This design was run with a modified .lib file in place of the original IHP SG13G2 PDK's. Gate delays, capacitances and power were changed (see the excerpt below), so these are not the results of the original IHP SG13G2. The PDK's .lef, .gds and wire RC files are unchanged.

<file path="src/rtl/seed_pkg.sv">
// Shared SEED core definitions: round count, counter width, sequencer states.
// Reused by the round controller, key schedule and Feistel datapath.
package seed_pkg;

  localparam int SEED_ROUNDS = 16;
  localparam int SEED_CNT_W  = 4;

  typedef enum logic [1:0] {
    ST_IDLE  = 2'b00,
    ST_LOAD  = 2'b01,
    ST_ROUND = 2'b10,
    ST_DONE  = 2'b11
  } seed_state_e;

endpackage

</file>
<file path="src/rtl/seed_round_ctrl.sv">
// SEED round sequencer: one Feistel round per clk_en pulse, done/ack release.
// Ports: clk, reset (async high), start, clk_en, decrypt, ack in;
//        load, round_en, last_round, round_idx[CNT_W], busy, done out.
module seed_round_ctrl
  import seed_pkg::*;
#(
  parameter int ROUNDS = SEED_ROUNDS,
  parameter int CNT_W  = SEED_CNT_W
) (
  input  logic             clk,
  input  logic             reset,
  input  logic             start,
  input  logic             clk_en,
  input  logic             decrypt,
  input  logic             ack,
  output logic             load,
  output logic             round_en,
  output logic             last_round,
  output logic [CNT_W-1:0] round_idx,
  output logic             busy,
  output logic             done
);

  localparam logic [CNT_W-1:0] LAST = CNT_W'(ROUNDS - 1);
  localparam logic [CNT_W-1:0] ONE  = CNT_W'(1);

  seed_state_e      state_q, state_d;
  logic [CNT_W-1:0] cnt_q, cnt_d;
  logic             dec_q, dec_d;

  always_ff @(posedge clk or posedge reset) begin
    if (reset) begin
      state_q <= ST_IDLE;
      cnt_q   <= '0;
      dec_q   <= 1'b0;
    end else begin
      state_q <= state_d;
      cnt_q   <= cnt_d;
      dec_q   <= dec_d;
    end
  end

  always_comb begin
    state_d    = state_q;
    cnt_d      = cnt_q;
    dec_d      = dec_q;
    load       = 1'b0;
    round_en   = 1'b0;
    last_round = 1'b0;
    busy       = 1'b0;
    done       = 1'b0;
    unique case (state_q)
      ST_IDLE: begin
        if (start) begin
          state_d = ST_LOAD;
          dec_d   = decrypt;
        end
      end
      ST_LOAD: begin
        load    = 1'b1;
        busy    = 1'b1;
        cnt_d   = '0;
        state_d = ST_ROUND;
      end
      ST_ROUND: begin
        busy = 1'b1;
        // No pulse means a stall: state and count simply hold.
        if (clk_en) begin
          round_en = 1'b1;
          if (cnt_q == LAST) begin
            last_round = 1'b1;
            state_d    = ST_DONE;
          end else begin
            cnt_d = cnt_q + ONE;
          end
        end
      end
      ST_DONE: begin
        done = 1'b1;
        if (ack) state_d = ST_IDLE;
      end
      default: state_d = ST_IDLE;
    endcase
  end

  // Decrypt walks the key schedule backwards.
  assign round_idx = dec_q ? (LAST - cnt_q) : cnt_q;

endmodule

</file>
<file path="config.mk">
export PLATFORM = ihp-sg13g2
export DESIGN_NAME = seed_round_ctrl
export DESIGN_NICKNAME = d
export VERILOG_FILES = /design/src/rtl/seed_pkg.sv /design/src/rtl/seed_round_ctrl.sv
export SDC_FILE = /design/constraint.sdc
export NUM_CORES = 1
export LEC_CHECK = 0
export BUFFER_PORTS_ARGS = -buffer_cell sg13g2_buf_1
export CAP_MARGIN = 20
export CORE_AREA = 20 20 83 86
export CTS_CLUSTER_SIZE = 8
export DETAILED_ROUTE_END_ITERATION = 12
export DIE_AREA = 0 0 103 106
export LIB_FILES = /design/modified/sg13g2_stdcell_typ_1p20V_25C.lib
export REMOVE_ABC_BUFFERS = 1
export SYNTH_ARGS = -nofsm -noshare
export SYNTH_HDL_FRONTEND = slang
export SYNTH_SLANG_ARGS = --single-unit
</file>
<file path="constraint.sdc">
create_clock -name clk -period 0.8 [get_ports clk]
set_input_delay 0.16 -clock clk [delete_from_list [all_inputs] [get_ports clk]]
set_output_delay 0.16 -clock clk [all_outputs]
set_load 0.01 [all_outputs]
</file>
<file path="ihp-sg13g2_excerpts/config.mk">
# Some lines of ihp-sg13g2/config.mk
# The design's config.mk overrides what is set with ?=.
export DONT_USE_CELLS += \
sg13g2_lgcp_1 \
sg13g2_sighold \
sg13g2_slgcp_1 \
sg13g2_dfrbp_2
export IO_PLACER_V ?= Metal2
export IO_PLACER_H ?= Metal3
export MIN_ROUTING_LAYER    ?= Metal2
export MAX_ROUTING_LAYER    ?= Metal5
</file>
<file path="ihp-sg13g2_excerpts/tech.lef">
# Some lines of ihp-sg13g2/lef/sg13g2_tech.lef
LAYER Metal2
  TYPE ROUTING ;
  DIRECTION VERTICAL ;
  PITCH 0.48 ;
  WIDTH 0.20 ;
END Metal2
LAYER Metal3
  TYPE ROUTING ;
  DIRECTION HORIZONTAL ;
  PITCH 0.42 ;
  WIDTH 0.20 ;
END Metal3
LAYER Metal4
  TYPE ROUTING ;
  DIRECTION VERTICAL ;
  PITCH 0.48 ;
  WIDTH 0.20 ;
END Metal4
LAYER Metal5
  TYPE ROUTING ;
  DIRECTION HORIZONTAL ;
  PITCH 0.42 ;
  WIDTH 0.20 ;
END Metal5
# Some lines of ihp-sg13g2/lef/sg13g2_stdcell.lef
SITE CoreSite
  CLASS CORE ;
  SIZE 0.48 BY 3.78 ;
END CoreSite
</file>
<file path="ihp-sg13g2_excerpts/setRC.tcl">
# Some lines of ihp-sg13g2/setRC.tcl
# Resistance in kohm and capacitance in pF, per um of wire. Final timing uses extracted values instead.
set_layer_rc -layer Metal2 -resistance 2.53519E-03 -capacitance 1.69121E-04
set_layer_rc -layer Metal3 -resistance 1.54329E-03 -capacitance 1.82832E-04
set_layer_rc -layer Metal4 -resistance 6.31424E-04 -capacitance 1.66454E-04
set_layer_rc -layer Metal5 -resistance 6.84051E-04 -capacitance 8.57431E-05
set_wire_rc -signal -resistance 2.07259E-03 -capacitance 1.73072E-04
set_wire_rc -clock -resistance 2.48603E-03 -capacitance 1.44812E-04
</file>
<file path="ihp-sg13g2_excerpts/modified/cells.lib">
/* modified .lib: these are not the original PDK's values */
/* Excerpt of the modified library that the flow read. Cells: for some kinds of gate, the type with
   the most total area after synthesis of the first run. It also covers part of the worst setup path
   after layout of the first run. Delay tables are given for some arcs of that path, cut to the rows
   and columns near its slews and loads. The other tables are samples, cut to their first index
   points. Other cells, attributes and tables are omitted. */
/* /design/modified/sg13g2_stdcell_typ_1p20V_25C.lib (modified) */
library (sg13g2_stdcell_typ_1p20V_25C) {
  delay_model : table_lookup;
  capacitive_load_unit (1,pf);
  leakage_power_unit : "1pW";
  time_unit : "1ns";
  voltage_unit : "1V";
  input_threshold_pct_fall : 50;
  input_threshold_pct_rise : 50;
  nom_voltage : 1.2;
  output_threshold_pct_fall : 50;
  output_threshold_pct_rise : 50;
  slew_lower_threshold_pct_fall : 20;
  slew_lower_threshold_pct_rise : 20;
  slew_upper_threshold_pct_fall : 80;
  slew_upper_threshold_pct_rise : 80;
  power_lut_template (POWER_7x7ds1) {
    variable_1 : input_transition_time;
    variable_2 : total_output_net_capacitance;
  }
  lu_table_template (TIMING_DELAY_7x7ds1) {
    variable_1 : input_net_transition;
    variable_2 : total_output_net_capacitance;
  }
  power_lut_template (passive_POWER_7x1ds1) {
    variable_1 : input_transition_time;
  }
  cell (sg13g2_a21oi_1) {
    area : 9.072;
    cell_leakage_power : 228.954;
    pin (Y) {
      direction : "output";
      function : "!((A1*A2)+B1)";
      timing () {
        related_pin : "A1";
        timing_sense : negative_unate;
        timing_type : combinational;
        cell_rise (TIMING_DELAY_7x7ds1) {
          index_1 ("0.0186, 0.0966, 0.174");
          index_2 ("0.001, 0.0234");
          values ( \
            "0.0375282, 0.142962", \
            "0.0581182, 0.16893", \
            "0.0693893, 0.190762" \
          );
        }
      }
      internal_power () {
        related_pin : "B1";
        rise_power (POWER_7x7ds1) {
          index_1 ("0.0186, 0.0966");
          index_2 ("0.001, 0.0234");
          values ( \
            "0.00200635, 0.00240666", \
            "0.00195317, 0.00218401" \
          );
        }
      }
    }
    pin (A1) {
      direction : "input";
      capacitance : 0.00325503;
    }
    pin (A2) {
      direction : "input";
      capacitance : 0.00329345;
    }
    pin (B1) {
      direction : "input";
      capacitance : 0.00310855;
    }
  }
  cell (sg13g2_and2_1) {
    area : 9.072;
    cell_leakage_power : 374.299;
    pin (X) {
      direction : "output";
      function : "(A*B)";
    }
    pin (A) {
      direction : "input";
      capacitance : 0.00350873;
    }
    pin (B) {
      direction : "input";
      capacitance : 0.00349985;
    }
  }
  cell (sg13g2_and4_1) {
    area : 14.5152;
    pin (X) {
      direction : "output";
      function : "(A*B*C*D)";
      timing () {
        related_pin : "D";
        timing_sense : positive_unate;
        timing_type : combinational;
        cell_rise (TIMING_DELAY_7x7ds1) {
          index_1 ("0.0186, 0.0966");
          index_2 ("0.001, 0.0234, 0.039");
          values ( \
            "0.124305, 0.198038, 0.238557", \
            "0.149181, 0.223255, 0.263661" \
          );
        }
      }
    }
    pin (A) {
      direction : "input";
      capacitance : 0.00327028;
    }
    pin (B) {
      direction : "input";
      capacitance : 0.00344419;
    }
    pin (C) {
      direction : "input";
      capacitance : 0.00343784;
    }
    pin (D) {
      direction : "input";
      capacitance : 0.00344883;
    }
  }
  cell (sg13g2_buf_2) {
    area : 9.072;
    pin (X) {
      direction : "output";
      function : "A";
      timing () {
        related_pin : "A";
        timing_sense : positive_unate;
        timing_type : combinational;
        cell_rise (TIMING_DELAY_7x7ds1) {
          index_1 ("0.0186, 0.0966");
          index_2 ("0.001, 0.0468");
          values ( \
            "0.0560683, 0.126202", \
            "0.0935084, 0.164723" \
          );
        }
      }
    }
    pin (A) {
      direction : "input";
      capacitance : 0.00392889;
    }
  }
  cell (sg13g2_buf_4) {
    area : 14.5152;
    cell_leakage_power : 489.163;
    pin (X) {
      direction : "output";
      function : "A";
    }
    pin (A) {
      direction : "input";
      capacitance : 0.00555323;
    }
  }
  cell (sg13g2_dfrbpq_1) {
    area : 48.9888;
    cell_leakage_power : 964.875;
    pin (Q) {
      direction : "output";
      function : "IQ";
    }
    pin (CLK) {
      direction : "input";
      capacitance : 0.00310204;
      internal_power () {
        rise_power (passive_POWER_7x1ds1) {
          index_1 ("0.0186, 0.0966");
          values ( \
            "0.0114887, 0.0110869" \
          );
        }
      }
    }
    pin (D) {
      direction : "input";
      capacitance : 0.00158997;
    }
    pin (RESET_B) {
      direction : "input";
      capacitance : 0.00569706;
    }
    ff (IQ,IQN) {
      clear : "RESET_B'";
      clocked_on : "CLK";
      next_state : "D";
    }
  }
  cell (sg13g2_dfrbpq_2) {
    area : 50.8032;
    pin (Q) {
      direction : "output";
      function : "IQ";
      timing () {
        related_pin : "CLK";
        timing_sense : non_unate;
        timing_type : rising_edge;
        cell_rise (TIMING_DELAY_7x7ds1) {
          index_1 ("0.0186, 0.0966, 0.174");
          index_2 ("0.001, 0.0468, 0.078");
          values ( \
            "0.112211, 0.160294, 0.189479", \
            "0.137369, 0.185446, 0.214608", \
            "0.154579, 0.202646, 0.23178" \
          );
        }
      }
    }
    pin (CLK) {
      direction : "input";
      capacitance : 0.00311255;
    }
    pin (D) {
      direction : "input";
      capacitance : 0.00159407;
    }
    pin (RESET_B) {
      direction : "input";
      capacitance : 0.00574641;
    }
    ff (IQ,IQN) {
      clear : "RESET_B'";
      clocked_on : "CLK";
      next_state : "D";
    }
  }
  cell (sg13g2_inv_1) {
    area : 5.4432;
    cell_leakage_power : 131.047;
    pin (Y) {
      direction : "output";
      function : "!(A)";
      timing () {
        related_pin : "A";
        timing_sense : negative_unate;
        timing_type : combinational;
        cell_rise (TIMING_DELAY_7x7ds1) {
          index_1 ("0.0186, 0.0966, 0.174");
          index_2 ("0.001, 0.0234, 0.039");
          values ( \
            "0.0238551, 0.0984804, 0.148639", \
            "0.0462067, 0.14776, 0.199917", \
            "0.0573728, 0.186795, 0.245035" \
          );
        }
      }
    }
    pin (A) {
      direction : "input";
      capacitance : 0.0031542;
    }
  }
  cell (sg13g2_mux2_1) {
    area : 18.144;
    cell_leakage_power : 598.604;
    pin (X) {
      direction : "output";
      function : "(!S*A0)+(S*A1)";
      timing () {
        related_pin : "A0";
        timing_sense : positive_unate;
        timing_type : combinational;
        cell_rise (TIMING_DELAY_7x7ds1) {
          index_1 ("0.0186, 0.0966, 0.174");
          index_2 ("0.001, 0.0234");
          values ( \
            "0.0583219, 0.110455", \
            "0.0845385, 0.136917", \
            "0.102379, 0.155416" \
          );
        }
      }
    }
    pin (A0) {
      direction : "input";
      capacitance : 0.00375374;
    }
    pin (A1) {
      direction : "input";
      capacitance : 0.00389422;
    }
    pin (S) {
      direction : "input";
      capacitance : 0.00681792;
    }
  }
  cell (sg13g2_nand3b_1) {
    area : 12.7008;
    cell_leakage_power : 244.834;
    pin (Y) {
      direction : "output";
      function : "!(!A_N*B*C)";
      timing () {
        related_pin : "A_N";
        timing_sense : positive_unate;
        timing_type : combinational;
        cell_rise (TIMING_DELAY_7x7ds1) {
          index_1 ("0.0186, 0.0966, 0.174");
          index_2 ("0.001, 0.0234");
          values ( \
            "0.0389846, 0.084845", \
            "0.0627264, 0.109036", \
            "0.0778039, 0.124427" \
          );
        }
      }
    }
    pin (A_N) {
      direction : "input";
      capacitance : 0.00244482;
    }
    pin (B) {
      direction : "input";
      capacitance : 0.0032704;
    }
    pin (C) {
      direction : "input";
      capacitance : 0.00328882;
    }
  }
  cell (sg13g2_nor2b_2) {
    area : 12.7008;
    pin (Y) {
      direction : "output";
      function : "!(A+!B_N)";
      timing () {
        related_pin : "B_N";
        timing_sense : positive_unate;
        timing_type : combinational;
        cell_rise (TIMING_DELAY_7x7ds1) {
          index_1 ("0.0186, 0.0966, 0.174");
          index_2 ("0.001, 0.0468");
          values ( \
            "0.0636314, 0.173325", \
            "0.094433, 0.204223", \
            "0.114882, 0.225314" \
          );
        }
      }
    }
    pin (A) {
      direction : "input";
      capacitance : 0.0068627;
    }
    pin (B_N) {
      direction : "input";
      capacitance : 0.00324337;
    }
  }
  cell (sg13g2_nor3_1) {
    area : 9.072;
    cell_leakage_power : 197.775;
    pin (Y) {
      direction : "output";
      function : "!(A+B+C)";
    }
    pin (A) {
      direction : "input";
      capacitance : 0.00364329;
    }
    pin (B) {
      direction : "input";
      capacitance : 0.00365693;
    }
    pin (C) {
      direction : "input";
      capacitance : 0.0035075;
    }
  }
  cell (sg13g2_o21ai_1) {
    area : 9.072;
    cell_leakage_power : 263.411;
    pin (Y) {
      direction : "output";
      function : "!((A1+A2)*B1)";
      timing () {
        related_pin : "A1";
        timing_sense : negative_unate;
        timing_type : combinational;
        cell_rise (TIMING_DELAY_7x7ds1) {
          index_1 ("0.0186, 0.0966");
          index_2 ("0.001, 0.0234");
          values ( \
            "0.0494627, 0.165484", \
            "0.0705577, 0.189464" \
          );
        }
      }
    }
    pin (A1) {
      direction : "input";
      capacitance : 0.00350641;
    }
    pin (A2) {
      direction : "input";
      capacitance : 0.00347422;
    }
    pin (B1) {
      direction : "input";
      capacitance : 0.00333802;
    }
  }
  cell (sg13g2_or2_1) {
    area : 9.072;
    cell_leakage_power : 219.449;
    pin (X) {
      direction : "output";
      function : "(A+B)";
      timing () {
        related_pin : "A";
        timing_sense : positive_unate;
        timing_type : combinational;
        cell_rise (TIMING_DELAY_7x7ds1) {
          index_1 ("0.0186, 0.0966, 0.174");
          index_2 ("0.001, 0.0234");
          values ( \
            "0.0653854, 0.141916", \
            "0.108495, 0.185632", \
            "0.136297, 0.214442" \
          );
        }
      }
    }
    pin (A) {
      direction : "input";
      capacitance : 0.00320937;
    }
    pin (B) {
      direction : "input";
      capacitance : 0.00298626;
    }
  }
  cell (sg13g2_xor2_1) {
    area : 14.5152;
    cell_leakage_power : 445.409;
    pin (X) {
      direction : "output";
      function : "(A^B)";
      timing () {
        related_pin : "A";
        timing_sense : non_unate;
        timing_type : combinational;
        cell_rise (TIMING_DELAY_7x7ds1) {
          index_1 ("0.0186, 0.0966");
          index_2 ("0.001, 0.0234, 0.039");
          values ( \
            "0.0728205, 0.236427, 0.348481", \
            "0.108301, 0.277471, 0.389889" \
          );
        }
      }
      internal_power () {
        related_pin : "B";
        rise_power (POWER_7x7ds1) {
          index_1 ("0.0186, 0.0966");
          index_2 ("0.001, 0.0234, 0.039");
          values ( \
            "0.00697626, 0.00656519, 0.00635268", \
            "0.00629211, 0.0062376, 0.0061003" \
          );
        }
      }
    }
    pin (A) {
      direction : "input";
      capacitance : 0.00723904;
    }
    pin (B) {
      direction : "input";
      capacitance : 0.00647087;
    }
  }
}
</file>
(results with the modified .lib)
# Cells and area after synthesis of the first run, for the excerpt's cell types
[synth_cells_by_type]
columns = ["lib_cell", "n", "area_um2"]
rows = [
  ["dfrbpq_1", 7, 342.9],
  ["xor2_1", 5, 72.6],
  ["a21oi_1", 5, 45.4],
  ["inv_1", 8, 43.5],
  ["and2_1", 4, 36.3],
  ["nor3_1", 4, 36.3],
  ["mux2_1", 1, 18.1],
  ["and4_1", 1, 14.5],
  ["buf_4", 1, 14.5],
  ["nand3b_1", 1, 12.7],
  ["o21ai_1", 1, 9.1],
  ["or2_1", 1, 9.1],
  ["types not in the excerpt (7)", 9, 88.8],
  ["all cells", 48, 743.8],
]

# Slew, load and delay along the final worst setup path of the first run
# With extracted wires. A load is pins plus wire; the timer also models wire resistance, so a delay can differ from the table's value at that load.
[layout_path_start]
path_type = "register -> output"
launch_clk_at_ns = 0.1538
[layout_path_arcs]
columns = ["lib_cell", "pins", "edges", "input_wire_delay_ns", "input_slew_ns", "load_cap_pF", "cell_delay_ns"]
rows = [
  ["dfrbpq_2", "CLK -> Q", "rise -> rise", 0.0000, 0.0452, 0.0187, 0.1392],
  ["and4_1", "D -> X", "rise -> rise", 0.0003, 0.0338, 0.0132, 0.1692],
  ["nor2b_2", "B_N -> Y", "rise -> rise", 0.0003, 0.0679, 0.0060, 0.0951],
  ["buf_2", "A -> X", "rise -> rise", 0.0000, 0.0493, 0.0139, 0.0906],
]
[layout_path_end]
arrival_time_ns = 0.6490
required_time_ns = 0.6400
slack_ns = -0.0090

(results with the modified .lib)
==> reports/qor.csv, run 1 <==
metric,value,unit
p_per_area,1910,nW/um^2
initial_core_util,19.71,%
utilization,26.01,%
rsz0062_at_grt,true,
n_antenna_cell,0,
relSlewSlack,90.96,%
num-nets-final,84,
synth_warnings,1,
drv_fanout,0,
r2r_start,state_q[0],
yosysTopAreaCell,dfrbpq_1,
syn_to_final_growth,31.95,%
htreeDepth,1,
worst_pin_slew,0.2267,ns
end_kind,output port,
min_period,0.8090,ns
whs,0.1268,ns
grt_first_pass_wirelength,2491,um
crit_required,0.64,ns
holdCritPathClass,input port to register,
fillers,272,
drc,0,
final_max_slew_viol_count,0,
syn_inst,48,
fin_ws,-0.008957,ns
die_area,10920,um^2
clk_latency,0.16,ns
setup_viol_count_final,1,
final.setup_skew,0.002169,ns
clk_path_buf_depth,2,
antenna_found_initial,0,
tns,-0.008957,ns
die-height,106,um
cts_sinks,7,
r2r_setup_slack,0.10,ns
synth_cell_types,19,
drtAntennaViolNets,0,
place_congestion,0.4800,
r2r_end,cnt_q[1],
synth_area_leaders,"dfrbpq_1, xor2_1, a21oi_1",
grt.overflow.total,0,
finalPower,1.875,mW
leakagePower,248.5,nW
synth-main-ff-cell,dfrbpq_1,
numCtsBuffers,3,
startpoint_type,register,
io_buffers,14,
hold_end,state_q[1],
core,3774,um^2
drt-initial-drc-count,30,
yosysMostFrequentCell,inv_1,
placementRows,16,
layout-drive-gt1-share,24.68,%
maxCapViolations,0,
cts_tree,built,
hold_depth,2,
die_width,103,um
post_drt_wl_per_cell,21.48,um
grt_max_degree,9,
ys_ff_latch,7,
holdBufCountCts,0,
crit_type,register to output port,
viasPerCell,5.364,
violations,setup timing,
dr.pass1.iters,4,
synth_area_per_cell,15.50,um^2
io_pins,15,
worstPathMaxFanout,3,
hp-start,ack,
worstPathArrival,0.65,ns
synth_seq_area_share,46.10,%
status,"finished, violations left",
hold_viol,0,
grt_pass1_vias,394,
synth_area,743.9,um^2
cts_root_buffer,buf_2,
hpwl,1270,um
dr_total_vias,413,
cts.clk_slew.worst_paths,0.05,ns
vdd.ir_drop.worst,4.052,mV
ys_top_cells_by_count,"inv_1, dfrbpq_1, a21oi_1, xor2_1",
worstRegToRegCells,4,
grt_use_total,2.216,%
finalCritPeriodShare,101.1,%
routed_wl,1654,um
yosys.area.top_type_share,46.10,%
nWellTaps,0,
post-place-ws,0.06265,ns
fmax,1236,MHz
[worst max-delay path by stage]
| stage | from | end | depth (start not counted) |
|---|---|---|---|
| final | cnt_q[1] | last_round | 3 |
| after global routing | cnt_q[1] | last_round | 3 |
| after CTS | cnt_q[1] | last_round | 3 |
| after detailed placement | clk_en | cnt_q[1] | 5 |
| after global placement | clk_en | cnt_q[1] | 5 |
| after floorplan | state_q[1] | cnt_q[1] | 3 |
[kinds of logic (layout without fill, tap and decap cells)]
family | count (synthesis) | in the layout | synth area share, %
XOR/XNOR | 5 | 5 | 9.757
buffers and inverters | 9 | 38 | 7.806
multiplexers | 1 | 1 | 2.439
flip-flops | 7 | 7 | 46.10
AND/OR/NAND/NOR | 18 | 18 | 23.66
AO/OA/AOI/OAI | 8 | 8 | 10.23
[placed cells by master (no fill, tap or decap), drive strengths merged]
| master | n |
|---|---|
| and2 | 4 |
| o21ai | 1 |
| buf | 30 |
| a21oi | 5 |
| xor2 | 5 |
| nand2b | 1 |
| nand2 | 1 |
| inv | 8 |
| a22oi | 2 |
| and4 | 1 |
| mux2 | 1 |
| dfrbpq | 7 |
| nor2 | 1 |
| nor3 | 5 |
| or2 | 1 |
| nand3 | 1 |
| nand3b | 1 |
| nor2b | 2 |
[through the flow]
stage,area (um^2),instances
floorplan,729.4,47
global placement,860.0,65
detailed placement,860.0,65
CTS,956.2,75
global route,981.6,77
finish,981.6,77
[cell type report]
class                      count  area (um^2)  area share [%]
timing repair buffer          26        201.4           20.52
inverter                       8        43.55           4.436
multi-input combinational     32        346.6           35.30
sequential                     7        355.6           36.23
clock buffer                   4        34.47           3.512
[critical path: stages, from the launching register on]
cell	delay (ns)
dfrbpq_2	0.14
and4_1	0.17
nor2b_2	0.10
buf_2	0.09
[power by group]
group	switching [mW]	internal, mW
Combinational	0.413	0.400
Sequential	0.142	0.747
Clock	0.0864	0.0863
Total	0.642	1.23
[sequential cells by signal, summed over array words and instances, names as in the netlist]
signal / cells
dec_q: 1
cnt_q: 4
state_q: 2
[metal layers]
layer / GRT usage [%] / vias up / wire length [um]
Metal1: - / 223 / -
Metal3: 2.403 / 6 / 591
Metal4: 0 / 0 / 35
Metal5: 0 / - / 0
Metal2: 7.218 / 184 / 1027
[what timing repair did]
action | in CTS | in global routing
endpoints found under the setup margin | 3 | 10
pin swaps | 2 | 2
setup buffers | 6 | 3
gates resized for setup | 9 | 6
Note: power is estimated with default switching activity, not from simulation.
==> run 2, diff against run 1 <==
--- a/config.mk
+++ b/config.mk
@@ -11,7 +11,9 @@
 export CTS_CLUSTER_SIZE = 8
 export DETAILED_ROUTE_END_ITERATION = 12
 export DIE_AREA = 0 0 103 106
+export GPL_ROUTABILITY_DRIVEN = 1
 export LIB_FILES = /design/modified/sg13g2_stdcell_typ_1p20V_25C.lib
+export PLACE_DENSITY = 0.4
 export REMOVE_ABC_BUFFERS = 1
 export SYNTH_ARGS = -nofsm -noshare
 export SYNTH_HDL_FRONTEND = slang
(results with the modified .lib)
==> run 2 against run 1 <==
The flow still finishes with violations (setup timing). Combinational power up 3.0%. Fmax up 0.32%. Count of clock-buffer cells in the layout unchanged. Register-to-register slack worse by 0.05 ns. Utilization up 0.63 points. Sequential power down 0.6%. Final area up 2.4%. Via count down 4.8%. Clock power about the same. Sequential share of layout area down 0.85 points. Die area unchanged. Critical path type unchanged. Critical endpoint unchanged. Largest cell class unchanged. Largest power group unchanged.
==> reports/qor.csv, run 2 (synthesis gave the netlist of run 1 again) <==
metric,value,unit,change
fmax,1240,MHz,was 1236 MHz
worstPathMaxFanout,2,,was 3
utilization,26.63,%,was 26.01%
cts_root_buffer,buf_2,,unchanged
status,"finished, violations left",,unchanged
cpLargestDelayFamily,simple AND/OR/NAND/NOR gates,,unchanged
clk_path_buf_depth,2,,unchanged
die_width,103,um,unchanged
die-height,106,um,unchanged
reg.largest.list,"cnt_q x4, state_q x2, dec_q x1",,unchanged
cts_tree,built,,unchanged
num-nets-final,85,,was 84
top_register,cnt_q,,unchanged
antenna_found_initial,0,,unchanged
htreeDepth,1,,unchanged
io_buffers,14,,unchanged
dr_total_vias,393,,was 413
drtAntennaViolNets,0,,unchanged
end_kind,output port,,unchanged
hold_viol,0,,unchanged
r2r_setup_slack,0.05,ns,was 0.10 ns
finalPower,1.894,mW,was 1.875 mW
slowest_delay,0.17,ns,about the same
final.setup_skew,0.002943,ns,was 0.002169 ns
dr.pass1.iters,4,,unchanged
numCtsBuffers,3,,unchanged
crit_required,0.64,ns,about the same
tns,-0.006416,ns,was -0.008957 ns
leakagePower,242.6,nW,was 248.5 nW
whs,0.1263,ns,was 0.1268 ns
cts_sinks,7,,unchanged
post_drt_wl_per_cell,19.79,um,was 21.48 um
rsz0062_at_grt,true,,unchanged
worst_pin_slew,0.2447,ns,was 0.2267 ns
vdd.ir_drop.worst,6.219,mV,was 4.052 mV
io_pins,15,,unchanged
violations,setup timing,,unchanged
maxCapViolations,0,,unchanged
die_area,10920,um^2,unchanged
place_congestion,0.4851,,was 0.4800
grt_max_degree,9,,unchanged
cts.clk_slew.worst_paths,0.05,ns,about the same
setup_viol_count_final,1,,unchanged
r2r_end,cnt_q[1],,unchanged
crit_type,register to output port,,unchanged
final_common_cell,buf_1,,unchanged
grt_first_pass_wirelength,2570,um,was 2491 um
largest_reg_flops,4,,unchanged
layout-drive-gt1-share,25.64,%,was 24.68%
layout_common_cells,"buf_1, buf_2, inv_1, dfrbpq_2",,"was buf_1, buf_2, inv_1"
drt-initial-drc-count,15,,was 30
finalCritPeriodShare,100.8,%,was 101.1%
drc,0,,unchanged
startpoint_type,register,,unchanged
crit_path_top_delay_cell,and4_2,,was and4_1
worstRegToRegCells,5,,was 4
grt_use_total,2.293,%,was 2.216%
grt.overflow.total,0,,unchanged
holdCritPathClass,input port to register,,unchanged
critical_path_depth,3,,unchanged
viasPerCell,5.038,,was 5.364
clk_latency,0.16,ns,about the same
relSlewSlack,90.24,%,was 90.96%
hold_end,state_q[1],,unchanged
worstPathArrival,0.65,ns,about the same
hold_depth,2,,unchanged
grt_pass1_vias,417,,was 394
p_per_area,1884,nW/um^2,was 1910 nW/um^2
min_period,0.8064,ns,was 0.8090 ns
path_buf_inv,1,,unchanged
holdBufCountCts,0,,unchanged
placementRows,16,,unchanged
drv_fanout,0,,unchanged
final_max_slew_viol_count,0,,unchanged
fillers,287,,was 272
initial_core_util,19.71,%,unchanged
syn_to_final_growth,35.12,%,was 31.95%
core,3774,um^2,unchanged
nWellTaps,0,,unchanged
r2r_start,state_q[0],,unchanged
hp-start,ack,,unchanged
n_antenna_cell,0,,unchanged
path_cells,and4_2 -> nor2b_2 -> buf_2,,was and4_1 -> nor2b_2 -> buf_2
hpwl,1241,um,was 1270 um
fin_ws,-0.006416,ns,was -0.008957 ns
routed_wl,1544,um,was 1654 um
## run 2: worst max path at each step
stage                     startpoint    endpoint
after CTS                   cnt_q[2]  last_round
after floorplan           state_q[1]    cnt_q[1]
after global routing      state_q[0]  last_round
after global placement      cnt_q[0]  last_round
final                       cnt_q[1]  last_round
after detailed placement    cnt_q[0]  last_round
## run 2: cell type report
| type | count | area, um^2 | share of cell area [%] |
|---|---|---|---|
| multi-input combinational | 32 | 348.4 | 34.66 |
| timing repair buffer | 27 | 221.4 | 22.02 |
| clock buffer | 4 | 34.47 | 3.430 |
| inverter | 8 | 45.36 | 4.513 |
| sequential | 7 | 355.6 | 35.38 |
## run 2: repair_timing
action / 4_1_cts / 5_1_grt
endpoints found under the setup margin: 3 / 10
hold endpoints to repair: 0 / 0
pin swaps: 2 / 1
setup buffers: 7 / 1
gates resized for setup: 9 / 7
## run 2: where the power goes
group / switching, mW / total, mW / internal (mW)
registers: 0.137 / 0.885 / 0.747
clock network: 0.0860 / 0.172 / 0.0862
logic: 0.404 / 0.837 / 0.433
## run 2: through the flow
step / instances / instance area (um^2) / setup WS, ns
4_1_cts: 77 / 972.5 / -0.009473
2_1_floorplan: 47 / 729.4 / 0.1620
3_5_place_dp: 66 / 867.3 / 0.05694
5_1_grt: 78 / 1005 / -0.05055
3_3_place_gp: 66 / 867.3 / 0.04480
6_report: 78 / 1005 / -0.006416
## run 2: per-layer routing
metal | wire, um | track usage [%] | part of all wire [%] | vias up
Metal2 | 792 | 5.701 | 51 | 166
Metal1 | - | - | - | 224
Metal3 | 746 | 3.752 | 48 | 3
Metal4 | 4 | 0 | 0.26 | 0
Metal5 | 0 | 0 | 0 | -
==> run 3, diff against run 2 <==
--- a/config.mk
+++ b/config.mk
@@ -13,7 +13,6 @@
 export DIE_AREA = 0 0 103 106
 export GPL_ROUTABILITY_DRIVEN = 1
 export LIB_FILES = /design/modified/sg13g2_stdcell_typ_1p20V_25C.lib
-export PLACE_DENSITY = 0.4
 export REMOVE_ABC_BUFFERS = 1
 export SYNTH_ARGS = -nofsm -noshare
 export SYNTH_HDL_FRONTEND = slang
==> constraint.sdc (replaced) <==
create_clock -name clk -period 0.85 [get_ports clk]
set_input_delay 0.17 -clock clk [delete_from_list [all_inputs] [get_ports clk]]
set_output_delay 0.17 -clock clk [all_outputs]
set_load 0.01 [all_outputs]
(results with the modified .lib)
==> run 3 against run 2 <==
The run now ends clean. Clock power fell by 7%. Register-to-register slack improved by 0.07 ns. Setup slack improved by 0.037 ns. Critical path type unchanged. Critical endpoint unchanged. Highest routed layer is now Metal3.
==> reports/qor.csv, run 3 (synthesis gave the netlist of run 1 again) <==
metric,value,unit,change
status,"finished, final reports clean",,"was finished, violations left"
clk_path_buf_depth,2,,unchanged
share_seq_of_total_power,48.7,%,was 46.7%
hold_viol,0,,unchanged
htreeDepth,1,,unchanged
reg.largest.list,"cnt_q x4, state_q x2, dec_q x1",,unchanged
finalPower,1.683,mW,was 1.894 mW
grt_first_pass_wirelength,2491,um,was 2570 um
combPwrFrac,41.8,%,was 44.2%
swShare,34.10,%,was 33.13%
startpoint_type,register,,unchanged
cts.clk_slew.worst_paths,0.05,ns,about the same
drc,0,,unchanged
syn_to_final_growth,27.32,%,was 35.12%
dr.pass1.iters,4,,unchanged
io_pins,15,,unchanged
n_antenna_cell,0,,unchanged
dr_total_vias,368,,was 393
worstPathArrival,0.65,ns,about the same
num-nets-final,81,,was 85
clkPwrFrac,9.5,%,was 9.1%
io_buffers,14,,unchanged
crit_path_top_delay_cell,and4_2,,unchanged
layout_common_cells,"buf_1, inv_1, buf_2",,"was buf_1, buf_2, inv_1, dfrbpq_2"
drtAntennaViolNets,0,,unchanged
vdd.ir_drop.worst,3.605,mV,was 6.219 mV
finalCritPeriodShare,96.38,%,
final_max_slew_viol_count,0,,unchanged
slowest_delay,0.17,ns,about the same
cts_sinks,7,,unchanged
holdBufCountCts,0,,unchanged
crit_type,register to output port,,unchanged
p_int,1.109,mW,was 1.266 mW
end_kind,output port,,unchanged
tns,0,ns,was -0.006416 ns
setup_viol_count_final,0,,was 1
worst_pin_slew,0.2376,ns,was 0.2447 ns
path_cells,and4_2 -> nor2b_1 -> buf_2,,was and4_2 -> nor2b_2 -> buf_2
drt-initial-drc-count,19,,was 15
grt_max_degree,9,,unchanged
top_register,cnt_q,,unchanged
die_area,10920,um^2,unchanged
crit_required,0.68,ns,was 0.64 ns
rsz0062_at_grt,true,,unchanged
holdCritPathClass,input port to register,,unchanged
viasPerCell,4.973,,was 5.038
layout-drive-gt1-share,17.57,%,was 25.64%
leakagePower,249.0,nW,was 242.6 nW
initial_core_util,19.71,%,unchanged
placementRows,16,,unchanged
cts_root_buffer,buf_2,,unchanged
fillers,280,,was 287
grt.overflow.total,0,,unchanged
final.setup_skew,0.001086,ns,was 0.002943 ns
hpwl,1232,um,was 1241 um
drv_fanout,0,,unchanged
clk_latency,0.15,ns,was 0.16 ns
p_per_area,1777,nW/um^2,was 1884 nW/um^2
relSlewSlack,90.52,%,was 90.24%
largest_reg_flops,4,,unchanged
final_common_cell,buf_1,,unchanged
switching_power,0.5741,mW,was 0.6274 mW
grt_use_total,2.167,%,was 2.293%
routed_wl,1509,um,was 1544 um
die-height,106,um,unchanged
core,3774,um^2,unchanged
die_width,103,um,unchanged
maxCapViolations,0,,unchanged
place_congestion,0.4816,,was 0.4851
min_period,0.8192,ns,
fmax,1221,MHz,
worstPathMaxFanout,3,,was 2
cts_tree,built,,unchanged
grt_pass1_vias,390,,was 417
numCtsBuffers,3,,unchanged
post_drt_wl_per_cell,20.39,um,was 19.79 um
antenna_found_initial,0,,unchanged
nWellTaps,0,,unchanged
-- run 3: metal layers --
layer	vias to the layer above	global-route usage (%)	routed length, um
Metal4	0	0	0
Metal2	152	6.391	942
Metal3	0	2.831	567
Metal1	216	-	-
Metal5	-	0	0
-- run 3: power groups by stage --
stage / combinational [mW] / sequential [mW] / clock, mW
floorplan: 0.389 / 0.814 / 0
global placement: 0.644 / 0.818 / 0
detailed placement: 0.657 / 0.826 / 0
CTS: 0.686 / 0.809 / 0.163
global route: 0.789 / 0.838 / 0.183
finish: 0.703 / 0.821 / 0.160
-- run 3: worst paths after layout --
kind                            start    endpoint  slack (ns)  depth (start not counted)
max                          cnt_q[1]  last_round        0.03                          3
min                               ack  state_q[1]        0.14                          2
max reg2reg                state_q[0]    cnt_q[1]        0.12                          5
min reg2reg                state_q[1]  state_q[1]        0.25                          2
max in group asynchronous       reset    cnt_q[1]        0.47                          2
min in group asynchronous       reset  state_q[1]        0.36                          2
-- run 3: repair_timing --
item,4_1_cts,5_1_grt
pin swaps,1,1
setup buffers,2,2
gates cloned,0,0
gates resized for setup,3,6
hold endpoints to repair,0,0
endpoints found under the setup margin,1,7
-- run 3: cell type report --
| cell class | count | area [um^2] | share of cell area (%) |
|---|---|---|---|
| flip-flops and latches | 7 | 352.0 | 37.16 |
| clock buffers | 4 | 34.47 | 3.640 |
| repair buffers | 23 | 172.4 | 18.20 |
| multi-input cells | 32 | 344.7 | 36.40 |
| inverters | 8 | 43.55 | 4.598 |
-- run 3: through the flow --
| step | util, % | area, um^2 | setup slack [ns] | hold slack, ns | cells |
|---|---|---|---|---|---|
| after floorplan | - | 729.4 | 0.2120 | 0.2198 | 47 |
| after global routing | 25.10 | 947.1 | -0.02273 | 0.1376 | 74 |
| after CTS | 24.42 | 921.7 | 0.0009515 | 0.1395 | 72 |
| after global placement | 22.98 | 867.3 | 0.1055 | 0.2456 | 66 |
| final | 25.10 | 947.1 | 0.03078 | 0.1443 | 74 |
| after detailed placement | 22.98 | 867.3 | 0.09895 | 0.2556 | 66 |
-- run 3: worst max-delay path, delay by kind of cell, from the launching register on --
kind | cells | cell delay, ns
simple gates | 2 | 0.26
flops | 1 | 0.14
buf+inv | 1 | 0.10
